[config.mk]
export PLATFORM = ihp-sg13g2
export DESIGN_NAME = snp_width_adapter
export DESIGN_NICKNAME = d
export VERILOG_FILES = /design/src/rtl/snp_width_pkg.sv /design/src/rtl/snp_seg_buffer.sv /design/src/rtl/snp_width_adapter.sv
export SDC_FILE = /design/constraint.sdc
export NUM_CORES = 1
export LEC_CHECK = 0
export BUFFER_PORTS_ARGS = -buffer_cell sg13g2_buf_4
export CAP_MARGIN = 20
export CORE_MARGIN = 20
export CORE_UTILIZATION = 45
export CTS_CLUSTER_SIZE = 8
export DETAILED_ROUTE_END_ITERATION = 8
export GPL_ROUTABILITY_DRIVEN = 0
export GPL_TIMING_DRIVEN = 0
export HOLD_SLACK_MARGIN = 0.02
export MAX_ROUTING_LAYER = Metal4
export PLACE_DENSITY = 0.7
export SYNTH_ARGS = -nofsm -noshare
export SYNTH_HDL_FRONTEND = slang
export SYNTH_SLANG_ARGS = --single-unit
[constraint.sdc]
create_clock -name clk -period 1.5 [get_ports clk]
set_clock_uncertainty 0.15 [all_clocks]
set_input_delay 0.3 -clock clk [delete_from_list [all_inputs] [get_ports clk]]
set_output_delay 0.3 -clock clk [all_outputs]
set_load 0.02 [all_outputs]
[src/rtl/snp_width_pkg.sv]
// Shared derivations and FSM encoding for the snooper-to-memory width adapter.
package snp_width_pkg;

    typedef enum logic [1:0] {
        ST_EMPTY   = 2'd0,
        ST_PARTIAL = 2'd1,
        ST_STALL   = 2'd2
    } adp_state_e;

    function automatic int calc_n(input int snp_addr_width, input int mem_addr_width);
        return snp_addr_width - mem_addr_width;
    endfunction

    function automatic int calc_ratio(input int n);
        return (n > 0) ? (1 << n) : 1;
    endfunction

    // Offset field width; kept at least one bit so RATIO=1 still has a legal vector.
    function automatic int calc_offw(input int n);
        return (n > 0) ? n : 1;
    endfunction

endpackage

[src/rtl/snp_seg_buffer.sv]
// Accumulation buffer: per-segment data and valid bits plus the word tag being assembled.
module snp_seg_buffer #(
    parameter int SNP_WIDTH      = 32,
    parameter int RATIO          = 2,
    parameter int OFFW           = 1,
    parameter int MEM_ADDR_WIDTH = 9
) (
    input  logic                              clk,
    input  logic                              rst_n,
    input  logic                              wr,
    input  logic                              fresh,
    input  logic                              clr,
    input  logic [OFFW-1:0]                   off,
    input  logic [MEM_ADDR_WIDTH-1:0]         word,
    input  logic [SNP_WIDTH-1:0]              seg_data,
    output logic [RATIO-1:0][SNP_WIDTH-1:0]   cur_data,
    output logic [RATIO-1:0]                  cur_valid,
    output logic [MEM_ADDR_WIDTH-1:0]         cur_tag,
    output logic [RATIO-1:0][SNP_WIDTH-1:0]   nxt_data,
    output logic [RATIO-1:0]                  nxt_valid
);

    // nxt_* is the buffer with this cycle's segment merged in; fresh drops the old word first.
    for (genvar k = 0; k < RATIO; k++) begin : g_seg
        logic hit;
        assign hit          = wr && (off == OFFW'(k));
        assign nxt_data[k]  = hit ? seg_data : cur_data[k];
        assign nxt_valid[k] = hit | (~fresh & cur_valid[k]);
    end

    // Clearing only drops valid bits; stale data lanes are masked at flush time.
    always_ff @(posedge clk or negedge rst_n) begin
        if (!rst_n) begin
            cur_data  <= '0;
            cur_valid <= '0;
            cur_tag   <= '0;
        end else if (clr) begin
            cur_valid <= '0;
        end else if (wr) begin
            cur_data  <= nxt_data;
            cur_valid <= nxt_valid;
            cur_tag   <= word;
        end
    end

endmodule

[src/rtl/snp_width_adapter.sv]
// Packs narrow snooper segment writes into wide packet-memory words.
// Optional SNP_WIDTH_ADAPTER_WR_STRB_EN adds a per-segment write strobe output.
module snp_width_adapter
    import snp_width_pkg::*;
#(
    parameter int MEM_WIDTH      = 64,
    parameter int SNP_WIDTH      = 32,
    parameter int MEM_ADDR_WIDTH = 9,
    parameter int SNP_ADDR_WIDTH = 10
) (
    input  logic                      clk,
    input  logic                      rst_n,
    input  logic [SNP_ADDR_WIDTH-1:0] snp_addr,
    input  logic [SNP_WIDTH-1:0]      snp_wr_data,
    input  logic                      snp_wr_en,
    input  logic                      snp_done,
    output logic                      snp_rdy,
    output logic [MEM_ADDR_WIDTH-1:0] mem_addr,
    output logic [MEM_WIDTH-1:0]      mem_wr_data,
    output logic                      mem_wr_en,
    output logic                      mem_done
`ifdef SNP_WIDTH_ADAPTER_WR_STRB_EN
    ,
    output logic [calc_ratio(calc_n(SNP_ADDR_WIDTH, MEM_ADDR_WIDTH))-1:0] mem_wr_strb
`endif
);

    localparam int N     = calc_n(SNP_ADDR_WIDTH, MEM_ADDR_WIDTH);
    localparam int RATIO = calc_ratio(N);
    localparam int OFFW  = calc_offw(N);

    if ((N < 0) || (MEM_WIDTH % SNP_WIDTH != 0) || (MEM_WIDTH / SNP_WIDTH != RATIO)) begin : g_bad_cfg
        $error("snp_width_adapter: MEM_WIDTH/SNP_WIDTH must equal 2**(SNP_ADDR_WIDTH-MEM_ADDR_WIDTH)");
    end

    adp_state_e                      state, state_d;
    logic                            pend_done, pend_done_d;
    logic [MEM_ADDR_WIDTH-1:0]       word;
    logic [OFFW-1:0]                 off;
    logic                            accept, last, switch_word;

    logic                            buf_wr, buf_fresh, buf_clr;
    logic [RATIO-1:0][SNP_WIDTH-1:0] cur_data, nxt_data, flush_data, out_data;
    logic [RATIO-1:0]                cur_valid, nxt_valid, flush_valid;
    logic [MEM_ADDR_WIDTH-1:0]       cur_tag, flush_addr;
    logic                            flush, flush_merged, done_d;

    assign word        = snp_addr[SNP_ADDR_WIDTH-1 -: MEM_ADDR_WIDTH];
    assign off         = (N > 0) ? snp_addr[OFFW-1:0] : '0;
    assign snp_rdy     = (state != ST_STALL);
    assign accept      = snp_wr_en && snp_rdy;
    assign last        = (off == OFFW'(RATIO - 1));
    assign switch_word = accept && (state == ST_PARTIAL) && (word != cur_tag);

    snp_seg_buffer #(
        .SNP_WIDTH      (SNP_WIDTH),
        .RATIO          (RATIO),
        .OFFW           (OFFW),
        .MEM_ADDR_WIDTH (MEM_ADDR_WIDTH)
    ) u_buf (
        .clk       (clk),
        .rst_n     (rst_n),
        .wr        (buf_wr),
        .fresh     (buf_fresh),
        .clr       (buf_clr),
        .off       (off),
        .word      (word),
        .seg_data  (snp_wr_data),
        .cur_data  (cur_data),
        .cur_valid (cur_valid),
        .cur_tag   (cur_tag),
        .nxt_data  (nxt_data),
        .nxt_valid (nxt_valid)
    );

    always_comb begin
        state_d      = state;
        pend_done_d  = pend_done;
        buf_wr       = 1'b0;
        buf_fresh    = 1'b0;
        buf_clr      = 1'b0;
        flush        = 1'b0;
        flush_merged = 1'b0;
        flush_addr   = cur_tag;
        done_d       = 1'b0;
        case (state)
            ST_EMPTY, ST_PARTIAL: begin
                if (accept) begin
                    buf_wr    = 1'b1;
                    buf_fresh = switch_word;
                    if (switch_word) begin
                        // Old word goes out now; the new one may itself be complete and owe a flush.
                        flush   = 1'b1;
                        state_d = ST_PARTIAL;
                        if (last || snp_done) begin
                            state_d     = ST_STALL;
                            pend_done_d = snp_done;
                        end
                    end else if (last || snp_done) begin
                        flush        = 1'b1;
                        flush_merged = 1'b1;
                        flush_addr   = word;
                        buf_clr      = 1'b1;
                        done_d       = snp_done;
                        state_d      = ST_EMPTY;
                    end else begin
                        state_d = ST_PARTIAL;
                    end
                end else if (snp_done) begin
                    flush   = |cur_valid;
                    buf_clr = 1'b1;
                    done_d  = 1'b1;
                    state_d = ST_EMPTY;
                end
            end
            ST_STALL: begin
                flush       = 1'b1;
                buf_clr     = 1'b1;
                done_d      = pend_done;
                pend_done_d = 1'b0;
                state_d     = ST_EMPTY;
            end
            default: begin
                buf_clr     = 1'b1;
                pend_done_d = 1'b0;
                state_d     = ST_EMPTY;
            end
        endcase
    end

    assign flush_data  = flush_merged ? nxt_data  : cur_data;
    assign flush_valid = flush_merged ? nxt_valid : cur_valid;

    for (genvar k = 0; k < RATIO; k++) begin : g_mask
        assign out_data[k] = flush_valid[k] ? flush_data[k] : '0;
    end

    always_ff @(posedge clk or negedge rst_n) begin
        if (!rst_n) begin
            state       <= ST_EMPTY;
            pend_done   <= 1'b0;
            mem_wr_en   <= 1'b0;
            mem_done    <= 1'b0;
            mem_addr    <= '0;
            mem_wr_data <= '0;
        end else begin
            state     <= state_d;
            pend_done <= pend_done_d;
            mem_wr_en <= flush;
            mem_done  <= done_d;
            if (flush) begin
                mem_addr    <= flush_addr;
                mem_wr_data <= out_data;
            end
        end
    end

`ifdef SNP_WIDTH_ADAPTER_WR_STRB_EN
    always_ff @(posedge clk or negedge rst_n) begin
        if (!rst_n)     mem_wr_strb <= '0;
        else if (flush) mem_wr_strb <= flush_valid;
    end
`endif

endmodule
Word level (Yosys, flattened, before mapping)
Index checks and enable logic that the tools add are counted.

Multiplexer cells: 41. Bitwise gates (word level): 7. Reduce and logical (&&, ||, !) cells: 12. Equality and inequality tests: 8.

Operator list (number): 32-bit two-way mux (4); 64-bit two-way mux (1); 9-bit two-way mux (4); 1-bit two-way mux (22); 2-bit two-way mux (8); 9-bit inequality test (1); 2-bit inequality test (second input constant) (4); 1-bit logical AND (5); 1-bit one-hot mux with 2 select lines (2); 2-bit OR reduction (2); 3-bit inequality test (second input constant) (1); 1-bit inverter (3); 3-bit AND reduction (1); 1-bit AND (2); 2-bit by 1-bit == test with 1-bit output (second input constant) (1); 2-bit == test (second input constant) (1); 2-bit logical NOT (1); 1-bit bitwise OR (2); 2-bit AND reduction (1); 2-bit nonzero test (1); 1-bit logical OR (1).

Register bits: 153. Input bits: 46.

Logic depth before layout (Yosys ltp)
Gate-level depths: netlist (run 1).

Depth in word-level cells: 11. Mapped depth: 10.

Hierarchy
A second synthesis (run 1) with hierarchy kept.

Cells, all modules: 725. Area total of the unflattened synthesis: 15142.6 µm².

Modules (own cells, without submodules): snp_width_adapter (area an instance 8599.9 µm², cells an instance 483, instances 1); snp_seg_buffer (area an instance 6542.7 µm², cells an instance 242, instances 1).

Worst setup path after synthesis (run 1)
OpenSTA, ideal clock, no wires.

Kind: input port to flip-flop. Start: input port snp_addr[0]. End: register mem_wr_data[34]. Path slack: -0.070 ns. Data arrival time: 1.297 ns. Data required time: 1.228 ns. Cell stages on the path: 10. Setup time: 0.122 ns. Cells stage by stage: buf_4 -> or2_1 -> a221oi_1 -> and4_1 -> nand2b_1 -> buf_8 -> or2_1 -> buf_8 -> buf_16 -> o21ai_1.

Cells in the longest elaborated chain, start to end: 7.

Ends and longest elaborated chain: start: declaration (RTL line snp_width_adapter.sv:13) `input logic [SNP_ADDR_WIDTH-1:0] snp_addr,`; 1-bit logical OR (RTL line snp_width_adapter.sv:99) `end else if (last || snp_done) begin`; 1-bit two-way mux (RTL line snp_width_adapter.sv:99); 1-bit two-way mux (RTL line snp_width_adapter.sv:91) `if (switch_word) begin`; 1-bit two-way mux (RTL line snp_width_adapter.sv:88) `if (accept) begin`; 1-bit two-way mux (RTL line snp_width_adapter.sv:86) `case (state)`; 64-bit two-way mux / 2-bit two-way mux (equally long branches) (RTL line snp_width_adapter.sv:131, snp_width_adapter.sv:132); 32-bit two-way mux (RTL line snp_width_adapter.sv:135) `assign out_data[k] = flush_valid[k] ? flush_data[k] : '0;`; end signal: assignment (RTL line snp_width_adapter.sv:153) `mem_wr_data <= out_data;`; end: declaration (RTL line snp_width_adapter.sv:19) `output logic [MEM_WIDTH-1:0] mem_wr_data,`.

Parallel ways exist; a longest one is shown, timed or not. A chain may end at the register's enable or synchronous reset.

Worst setup path after layout (run 1)
Start: register u_buf.cur_tag[6]. End: register mem_addr[4].

Cells in the longest elaborated chain, start to end: 5.

Ends and longest elaborated chain: start: declaration (RTL line snp_seg_buffer.sv:18) `output logic [MEM_ADDR_WIDTH-1:0] cur_tag,`; start signal: assignment (RTL line snp_seg_buffer.sv:42) `cur_tag <= word;`; 9-bit inequality test (*) (RTL line snp_width_adapter.sv:53) `assign switch_word = accept && (state == ST_PARTIAL) && (word != cur_tag);`; 1-bit logical AND (*) (RTL line snp_width_adapter.sv:53); 1-bit two-way mux / 9-bit two-way mux (equally long branches) (RTL line snp_width_adapter.sv:91); 1-bit two-way mux / 9-bit two-way mux (equally long branches) (RTL line snp_width_adapter.sv:88); 1-bit one-hot mux with 2 select lines / 9-bit two-way mux (equally long branches) (RTL line snp_width_adapter.sv:86); end signal: assignment (RTL line snp_width_adapter.sv:152) `mem_addr <= flush_addr;`; end: declaration (RTL line snp_width_adapter.sv:18) `output logic [MEM_ADDR_WIDTH-1:0] mem_addr,`.

Every way passes the cells marked *; elsewhere a longest branch is shown, timed or not.

==> run_results.csv, run 1 <==
group,metric,value,unit
global_routing,gr-total-overflow,0,
placed_design,hpwl,20940,µm
cts,cts.sinks,153,
placed_design,dpl-instance-area,14790,µm²
route,vias_per_cell,6.269,
global_routing,antenna_found_initial,0,
timing,tightest_slew,0.2573,ns
pwr,vdd_drop_max,12640,µV
global_routing,grt_start_max_net_pins,17,
synthesis,yosys_warnings,1,
cts,cts-root-buf,"buf_8",
status,violations,"max-fanout violations, negative setup slack",
route,first_pass_iters,4,
die,fp.dieW,206.9,µm
status,status,"finished, violations left",
critical_path,worstSetupPathType,"flip-flop to flip-flop",
cts,numCtsBuffers,49,
timing,period_share,110.3,%
synthesis,synth_seq_cells,153,
route,wirelength,30190,µm
critical_path,reg2reg_depth,11,
route,final_antenna_net_count,0,
critical_path,endpoint_kind,"flip-flop",
critical_path,r2r-end,"mem_addr[4]",
die,tap_cells,0,
placed_design,port_buffers,120,
die,coreArea,27070,µm²
cts,cts_max_level,5,
finish,syn_to_final_growth,49.90,%
die,die_h,206.9,µm
route,drt_iter0_drc,332,
synthesis,synth_compound_area_share,10.86,%
pwr,powerDensity,740.3,nW/µm²
synthesis,synthCells,573,
synthesis,ys_seq_area_share,59.83,%
critical_path,crit_path_end,"mem_addr[4]",
route,num_vias,5642,
synthesis,synth_area_leader_cell,"dfrbpq_1",
die,dieArea,42800,µm²
synthesis,synth.area.mux_share,13.61,%
timing,layout_min_cycle_time,1.655,ns
synthesis,synth.most_common_cell,"dfrbpq_1",
global_routing,grt.total_usage,13.10,%
critical_path,start_kind,"flip-flop",
critical_path,arrival,1.75,ns
critical_path,reg2reg_from,"u_buf.cur_tag[6]",
flow_run,drv_cap,0,
synthesis,synth_comb_area_leader,"multiplexers",
critical_path,crit_start,"u_buf.cur_tag[6]",
worst_hold_path,holdCritPathClass,"input pin to flip-flop",
timing,setup_viol,136,
critical_path,regToRegSetupSlack,-0.15,ns
global_routing,grt_first_pass_wirelength,45580,µm
cts,clkLatencyLatePin,0.37,ns
timing,rsz0062_at_grt,"yes",
synthesis,syn_avg_cell_area,21.87,µm²
synthesis,synthFlopType,"dfrbpq_1",
timing,setup_slack,-0.1545,ns
synthesis,synth_xor_area_share,1.043,%
global_routing,grt_util_metal4,0,%
cts,cts_tree,"built",
timing,slew_viol_final,0,
synthesis,synth_area_leaders,"dfrbpq_1 (60%), mux2_1 (14%), a22oi_1 (5.5%)",
synthesis,synth_top_area_share,59.83,%
route,detail_route.wl_per_cell,33.55,µm
worst_hold_path,hold_depth,3,
finish,design_area,18780,µm²
pwr,leakage,739.2,nW
route,drcViolationCount,0,
global_routing,grt_pass1_vias,6162,
synthesis,netlist_area,12530,µm²
cts,cts_buffer_depth,3,
synthesis,syn_nets,619,
timing,timing.final.hold_violations,0,
global_routing,use_metal3,14.59,%
die,ios,122,
synthesis,yosys.area_share.simple,7.517,%
synthesis,synth.distinct_cells,31,
finish,final_layout_size_suffix_gt1_share,32.56,%
critical_path,critPathMaxFanout,8,
timing,drv_fanout,1,
critical_path,worst_ep_required_time,1.60,ns
cts,path_clk_slew,0.03,ns
global_routing,busiest_layer,"Metal2",
die,initial_core_util,46.28,%
timing,max_freq,604.4,MHz
timing,slew_headroom,89.74,%
synthesis,synthTopCellsByCount,"dfrbpq_1 (153), mux2_1 (94), a22oi_1 (63), nand2_1 (40), inv_1 (36)",
finish,final_nets,941,
timing,setup_tns,-9.605,ns
die,fp-row-count,43,
finish,diodes,0,
finish,n_fill_cell,1111,
global_routing,metal2_usage,24.26,%
## worst min-delay path by stage
stage                         end  slack, ns               start
6_report       u_buf.cur_valid[0]       0.05            snp_done
5_1_grt        u_buf.cur_valid[0]       0.03            snp_done
4_1_cts                  mem_done       0.03           snp_wr_en
3_5_place_dp      mem_wr_data[46]       0.14  u_buf.cur_data[46]
3_3_place_gp      mem_wr_data[32]       0.13  u_buf.cur_data[32]
2_1_floorplan           pend_done       0.12           pend_done
## report_power, final
group	switching, mW	internal (mW)
Combinational	0.984	1.39
Clock	1.42	3.17
Sequential	0.329	6.61
## worst max-delay path, cell delays in order (launching register included)
cell      delay (ns)
dfrbpq_2        0.19
xor2_1          0.11
nor4_2          0.18
nand3_1         0.12
buf_4           0.12
buf_8           0.08
buf_1           0.06
a21o_1          0.12
buf_8           0.08
buf_16          0.08
mux2_1          0.13
mux2_1          0.12
## flip-flops by register name, summed over array words and instances (netlist names)
register,cells
mem_wr_data,64
u_buf.cur_data,64
mem_addr,9
u_buf.cur_tag,9
state,2
u_buf.cur_valid,2
mem_done,1
mem_wr_en,1
pend_done,1
## metal layers
layer	routed length, µm	vias to the layer above	share of wire, %
Metal5	0	-	0
Metal4	649	0	2.1
Metal3	13170	96	44
Metal2	16370	2728	54
Metal1	-	2818	-
## metrics by stage
step                      utilization [%]  worst slack [ns]  hold slack (ns)  cells  power (mW)
after floorplan                         -          -0.01723           0.1215    573       7.916
after global placement              52.85           -0.2678           0.1337    693       8.740
after detailed placement            54.65           -0.6413           0.1399    760       8.862
after CTS                           68.05           -0.1026          0.02944    893       13.83
after global routing                69.38           -0.2426          0.03240    900       14.34
final                               69.38           -0.1545          0.04846    900       13.90
## cell families (layout without fill, tap and decap cells)
kind of cell | Yosys count | in the layout
AOI/OAI and AO/OA | 136 | 136
buffers and inverters | 85 | 412
muxes | 94 | 94
and+or+nand+nor | 96 | 96
xor gates and xnor gates | 9 | 9
DFF | 153 | 153
## what timing repair did
item | in CTS | in global routing
cloned | 0 | 0
gates resized for setup | 150 | 39
pin swaps | 33 | 33
setup endpoints to repair | 142 | 146
setup buffers | 38 | 10
endpoints found under the hold margin | 137 | 0
hold buffers | 44 | 0
## layout by cell type, fill, tap and decap left out
cell type	synthesis	routed
nand2_1	40	39
and2_1	1	1
nor4_1	2	1
nor3_1	3	2
a221oi_1	1	1
nor2b_2	1	3
nand3_1	2	2
buf_16	3	40
inv_2	1	1
a22oi_1	63	63
buf_8	6	73
a21o_1	1	1
nor3_2	0	1
or2_1	5	5
nor2_1	2	2
a21oi_1	35	15
a21oi_2	1	21
mux2_1	94	94
nor4_2	1	2
buf_2	16	15
and4_1	1	1
nand4_1	1	1
inv_1	36	43
nand2_2	0	1
dlygate4sd3_1	0	44
o21ai_1	35	35
nand2b_1	2	2
or3_1	1	1
buf_4	14	130
xor2_1	9	9
dfrbpq_2	0	6
buf_1	9	66
dfrbpq_1	153	147
nand3b_1	32	32
## final cells by class
cell class              instances  area (µm²)  share of cell area, %
clock inverters                 7       38.10                 0.2029
multi-input cells             335        4278                  22.78
inverters                      37       203.2                  1.082
clock buffers                  49        1504                  8.008
flip-flops and latches        153        7506                  39.96
repair buffers                274        4309                  22.94
plain buffers                  45       943.5                  5.023
(Power assumes the default switching activity.)
==> run 2, diff against run 1 <==
Settings changed: CORE_UTILIZATION 45 to 36, PLACE_DENSITY 0.7 to not set.
==> run_results.csv, run 2 (synthesis results as in run 1) <==
group,metric,value,unit
status,status,"finished, violations left",
status,violations,"max-fanout violations, negative setup slack",
cts,cts_max_level,5,
global_routing,grt.total_usage,11.33,%
die,initial_core_util,37.08,%
route,route.metal4.wl,456,µm
die,dieArea,51330,µm²
global_routing,antenna_found_initial,0,
timing,setup_slack,-0.1091,ns
critical_path,worst_ep_required_time,1.60,ns
route,drcViolationCount,0,
die,die_h,226.6,µm
timing,layout_min_cycle_time,1.609,ns
global_routing,grt_pass1_vias,6231,
route,wirelength,31870,µm
route,metal3_length,13730,µm
pwr,switching_share,19.80,%
cts,cts-root-buf,"buf_8",
pwr,powerDensity,723.4,nW/µm²
critical_path,endpoint_kind,"flip-flop",
timing,slew_viol_final,0,
finish,top_regs,"mem_wr_data x64, u_buf.cur_data x64",
global_routing,gr-total-overflow,0,
route,vias_per_cell,6.354,
route,first_pass_iters,4,
worst_hold_path,hold_depth,4,
finish,final_cells,896,
die,fp.dieW,226.6,µm
critical_path,critPathMaxFanout,8,
critical_path,arrival,1.71,ns
finish,diodes,0,
global_routing,grt_first_pass_wirelength,47430,µm
finish,syn_to_final_growth,55.01,%
finish,final_nets,937,
cts,path_clk_slew,0.03,ns
die,fp-row-count,48,
route,drt_iter0_drc,304,
cts,cts_buffer_depth,3,
timing,period_share,107.3,%
finish,n_fill_cell,1670,
worst_hold_path,holdCritPathClass,"input pin to flip-flop",
critical_path,worstSetupPathType,"flip-flop to flip-flop",
pwr,vdd_drop_max,24980,µV
route,wl_metal2,17680,µm
finish,multiInputGateArea,4313,µm²
finish,final_common_cell,"dfrbpq_1",
timing,rsz0062_at_grt,"yes",
pwr,pwr-share-clk,32.8,%
timing,drv_fanout,1,
critical_path,regToRegSetupSlack,-0.11,ns
critical_path,r2r-end,"u_buf.cur_data[26]",
route,num_vias,5693,
critical_path,start_kind,"flip-flop",
placed_design,hpwl,22520,µm
die,ios,122,
pwr,p_int,11.27,mW
die,tap_cells,0,
timing,tightest_slew,0.2661,ns
timing,slew_headroom,89.39,%
route,detail_route.wl_per_cell,35.57,µm
critical_path,reg2reg_depth,10,
pwr,p_comb_share,17.7,%
timing,timing.final.hold_violations,0,
pwr,switchingPower,2.782,mW
timing,max_freq,621.5,MHz
timing,setup_tns,-6.946,ns
route,final_antenna_net_count,0,
finish,final_cell_mix,"dfrbpq_1 (143), buf_4 (123), mux2_1 (94)",
cts,cts_tree,"built",
global_routing,grt_start_max_net_pins,17,
finish,final_layout_size_suffix_gt1_share,34.60,%
pwr,leakage,1124,nW
cts,numCtsBuffers,49,
timing,setup_viol,117,
die,coreArea,33790,µm²
worst_hold_path,min_to,"u_buf.cur_valid[1]",
cts,cts.sinks,153,
pwr,pwr-share-seq,49.4,%
placed_design,dp.cells,760,
cts,clkLatencyLatePin,0.37,ns
worst_hold_path,min-delay-start,"snp_addr[0]",
flow_run,drv_cap,0,
critical_path,reg2reg_from,"u_buf.cur_tag[3]",
placed_design,port_buffers,120,
finish,seq_area,7513,µm²
## run 2: changes by cell type in the layout (fill, tap and decap cells not counted), sizes merged
cell         delta
buf             -3
dlygate4sd3     -1
## run 2: cell type report
class	count	share of cell area (%)
repair buffers	272	24.03
inverters	37	1.074
plain buffers	43	6.072
flip-flops and latches	153	38.68
clock inverters	7	0.1962
clock buffers	49	7.744
multi-input cells	335	22.20
## run 2: worst max path at each step
stage                     start                 end  cells after the start
6_report       u_buf.cur_tag[3]  u_buf.cur_data[26]                     10
5_1_grt        u_buf.cur_tag[7]     mem_wr_data[51]                     11
4_1_cts        u_buf.cur_tag[7]     mem_wr_data[51]                     11
3_5_place_dp        snp_addr[7]     mem_wr_data[13]                     12
3_3_place_gp        snp_addr[7]     mem_wr_data[63]                      9
2_1_floorplan       snp_addr[0]     mem_wr_data[34]                     10
## run 2: critical path, cell delays in order, from the launching register on
cell and delay, ns:
dfrbpq_2 0.20, xor2_1 0.14, nor3_2 0.07, nand3_1 0.05, buf_4 0.11, a21oi_2 0.07, nor4_2 0.20, buf_8 0.15
buf_16 0.08, buf_16 0.07, mux2_1 0.17
## run 2: routing by layer
metal | part of all wire (%) | global-route usage [%] | vias up
Metal1 | - | - | 2807
Metal2 | 55 | 21.02 | 2786
Metal3 | 43 | 12.61 | 100
Metal4 | 1.4 | 0 | 0
Metal5 | 0 | - | -
## run 2: power by group through the flow
stage / Clock, mW / Combinational, mW / Sequential (mW)
after floorplan: 0 / 0.849 / 7.07
after global placement: 0 / 1.81 / 6.94
after detailed placement: 0 / 1.92 / 6.97
after CTS: 4.64 / 2.35 / 6.94
after global routing: 4.85 / 2.66 / 7.01
final: 4.61 / 2.49 / 6.95
## run 2: per-stage QoR
stage | setup WS [ns] | instance area [µm²] | util [%] | total power, mW | hold slack, ns
6_report | -0.1091 | 19420 | 57.48 | 14.05 | 0.04014
2_1_floorplan | -0.01723 | 12570 | - | 7.916 | 0.1215
5_1_grt | -0.2054 | 19420 | 57.48 | 14.52 | 0.03858
3_3_place_gp | -0.3201 | 14310 | 42.34 | 8.755 | 0.1288
3_5_place_dp | -0.7046 | 14790 | 43.78 | 8.884 | 0.1384
4_1_cts | -0.1030 | 18840 | 55.76 | 13.93 | 0.02279
## run 2: repair_timing
| item | CTS | global route |
|---|---|---|
| endpoints found under the hold margin | 136 | 0 |
| setup buffers | 33 | 12 |
| pin swaps | 36 | 53 |
| endpoints found under the setup margin | 142 | 149 |
| hold buffers | 43 | 0 |
| resized for setup | 186 | 56 |
==> run 3, diff against run 2 <==
Settings changed: CTS_BUF_LIST set to sg13g2_buf_8.
==> run_results.csv, run 3 (synthesis results as in run 1) <==
group,metric,value,unit
route,num_vias,5481,
cts,cts_tree,"built",
critical_path,slowest_delay,0.20,ns
timing,slew_headroom,89.88,%
timing,timing.final.hold_violations,0,
timing,setup_slack,-0.1446,ns
pwr,finalPower,13.00,mW
route,vias_per_cell,6.373,
timing,tightest_slew,0.2536,ns
global_routing,gr-total-overflow,0,
critical_path,r2r-end,"u_buf.cur_data[26]",
finish,diodes,0,
timing,setup_viol,140,
finish,final_nets,901,
timing,layout_min_cycle_time,1.645,ns
route,metal3_length,13540,µm
pwr,powerDensity,703.4,nW/µm²
finish,design_area,18480,µm²
global_routing,grt_start_max_net_pins,17,
critical_path,start_kind,"flip-flop",
status,violations,"max-fanout violations, negative setup slack",
critical_path,regToRegSetupSlack,-0.14,ns
timing,rsz0062_at_grt,"yes",
placed_design,port_buffers,120,
finish,finish.utilization,54.70,%
finish,multiInputGateArea,4345,µm²
cts,cts_buffer_depth,3,
cts,path_clk_slew,0.03,ns
critical_path,path_cells,"xor2_1 -> nor3_2 -> nand3_1 -> buf_4 -> buf_1 -> a21oi_2 -> nor4_2 -> buf_8 -> buf_16 -> buf_16 -> mux2_1",
cts,cts.sinks,153,
timing,period_share,109.6,%
finish,final_common_cell,"dfrbpq_1",
finish,seq_area,7513,µm²
critical_path,cpMostUsedCell,"buf_16",
route,route.metal4.wl,701,µm
critical_path,crit_slowest_cell,"dfrbpq_2",
route,drcViolationCount,0,
critical_path,worstSetupPathType,"flip-flop to flip-flop",
route,first_pass_iters,4,
worst_hold_path,hold_depth,3,
die,tap_cells,0,
placed_design,dpl-instance-area,14790,µm²
cts,numCtsBuffers,49,
worst_hold_path,min_to,"mem_wr_data[15]",
route,final_antenna_net_count,0,
critical_path,endpoint_kind,"flip-flop",
worst_hold_path,holdCritPathClass,"input pin to flip-flop",
status,status,"finished, violations left",
finish,final_layout_size_suffix_gt1_share,37.44,%
timing,drv_fanout,1,
critical_path,reg2reg_depth,11,
die,die_h,226.6,µm
finish,syn_to_final_growth,47.51,%
route,detail_route.wl_per_cell,35.97,µm
die,fp.dieW,226.6,µm
timing,max_freq,608.1,MHz
worst_hold_path,min-delay-start,"snp_wr_data[15]",
die,ios,122,
critical_path,worst_ep_required_time,1.53,ns
finish,final_cell_mix,"dfrbpq_1 (143), buf_4 (124), mux2_1 (94)",
die,coreArea,33790,µm²
flow_run,drv_cap,0,
global_routing,grt_pass1_vias,6011,
cts,clkLatencyLatePin,0.30,ns
die,initial_core_util,37.08,%
global_routing,antenna_found_initial,0,
die,dieArea,51330,µm²
finish,n_fill_cell,1742,
route,drt_iter0_drc,233,
timing,slew_viol_final,0,
pwr,vdd_drop_max,11340,µV
global_routing,grt.total_usage,11.10,%
route,wl_metal2,16700,µm
finish,top_regs,"mem_wr_data x64, u_buf.cur_data x64",
critical_path,arrival,1.67,ns
global_routing,grt_first_pass_wirelength,46430,µm
die,fp-row-count,48,
critical_path,critPathMaxFanout,8,
critical_path,reg2reg_from,"u_buf.cur_tag[3]",
cts,cts_max_level,5,
placed_design,hpwl,22520,µm
route,wirelength,30940,µm
pwr,leakage,1157,nW
cts,cts-root-buf,"buf_8",
-- run 3: timing repair --
item,4_1_cts,5_1_grt
setup buffers,40,13
endpoints found under the hold margin,1,3
gates cloned,0,0
pin swaps,36,51
gates resized for setup,188,60
hold buffers,1,3
setup endpoints to repair,142,150
-- run 3: final cells by class --
cell class                      count  share of cell area [%]
Sequential cell                   153                   40.65
Multi-Input combinational cell    335                   23.51
Timing Repair Buffer              239                   22.55
Clock buffer                       49                   6.253
Buffer                             40                   5.723
Inverter                           37                   1.109
Clock inverter                      7                  0.2061
-- run 3: how the worst max path moves through the flow --
stage	from	endpoint	slack, ns
2_1_floorplan	snp_addr[0]	mem_wr_data[34]	-0.02
3_3_place_gp	snp_addr[7]	mem_wr_data[63]	-0.32
3_5_place_dp	snp_addr[7]	mem_wr_data[13]	-0.70
4_1_cts	u_buf.cur_tag[7]	mem_wr_data[13]	-0.10
5_1_grt	u_buf.cur_tag[5]	u_buf.cur_data[26]	-0.23
6_report	u_buf.cur_tag[3]	u_buf.cur_data[26]	-0.14
-- run 3: routing by layer --
metal / track usage, % / part of all wire (%)
Metal5: - / 0
Metal2: 20.28 / 54
Metal3: 12.60 / 44
Metal4: 0 / 2.3
-- run 3: report_power, final --
part	internal [mW]	switching, mW	total [mW]
Clock	2.40	1.29	3.69
Sequential	6.62	0.323	6.94
Combinational	1.38	0.988	2.37
-- run 3: metrics by stage --
stage	std cells	setup slack, ns	setup TNS [ns]	hold slack, ns
final	860	-0.1446	-10.55	0.05347
after global routing	860	-0.2279	-22.58	0.02106
after floorplan	573	-0.01723	-0.5169	0.1215
after detailed placement	760	-0.7046	-71.19	0.1384
after global placement	693	-0.3201	-57.52	0.1288
after CTS	851	-0.1043	-6.901	0.02632
-- run 3: critical path: cells and delay by family (launching register included) --
| kind | cells | cell delay [ns] |
|---|---|---|
| buffers and inverters | 5 | 0.49 |
| and+or+nand+nor | 3 | 0.31 |
| DFF | 1 | 0.20 |
| AOI/OAI and AO/OA | 1 | 0.07 |
| muxes | 1 | 0.17 |
| xor gates and xnor gates | 1 | 0.13 |
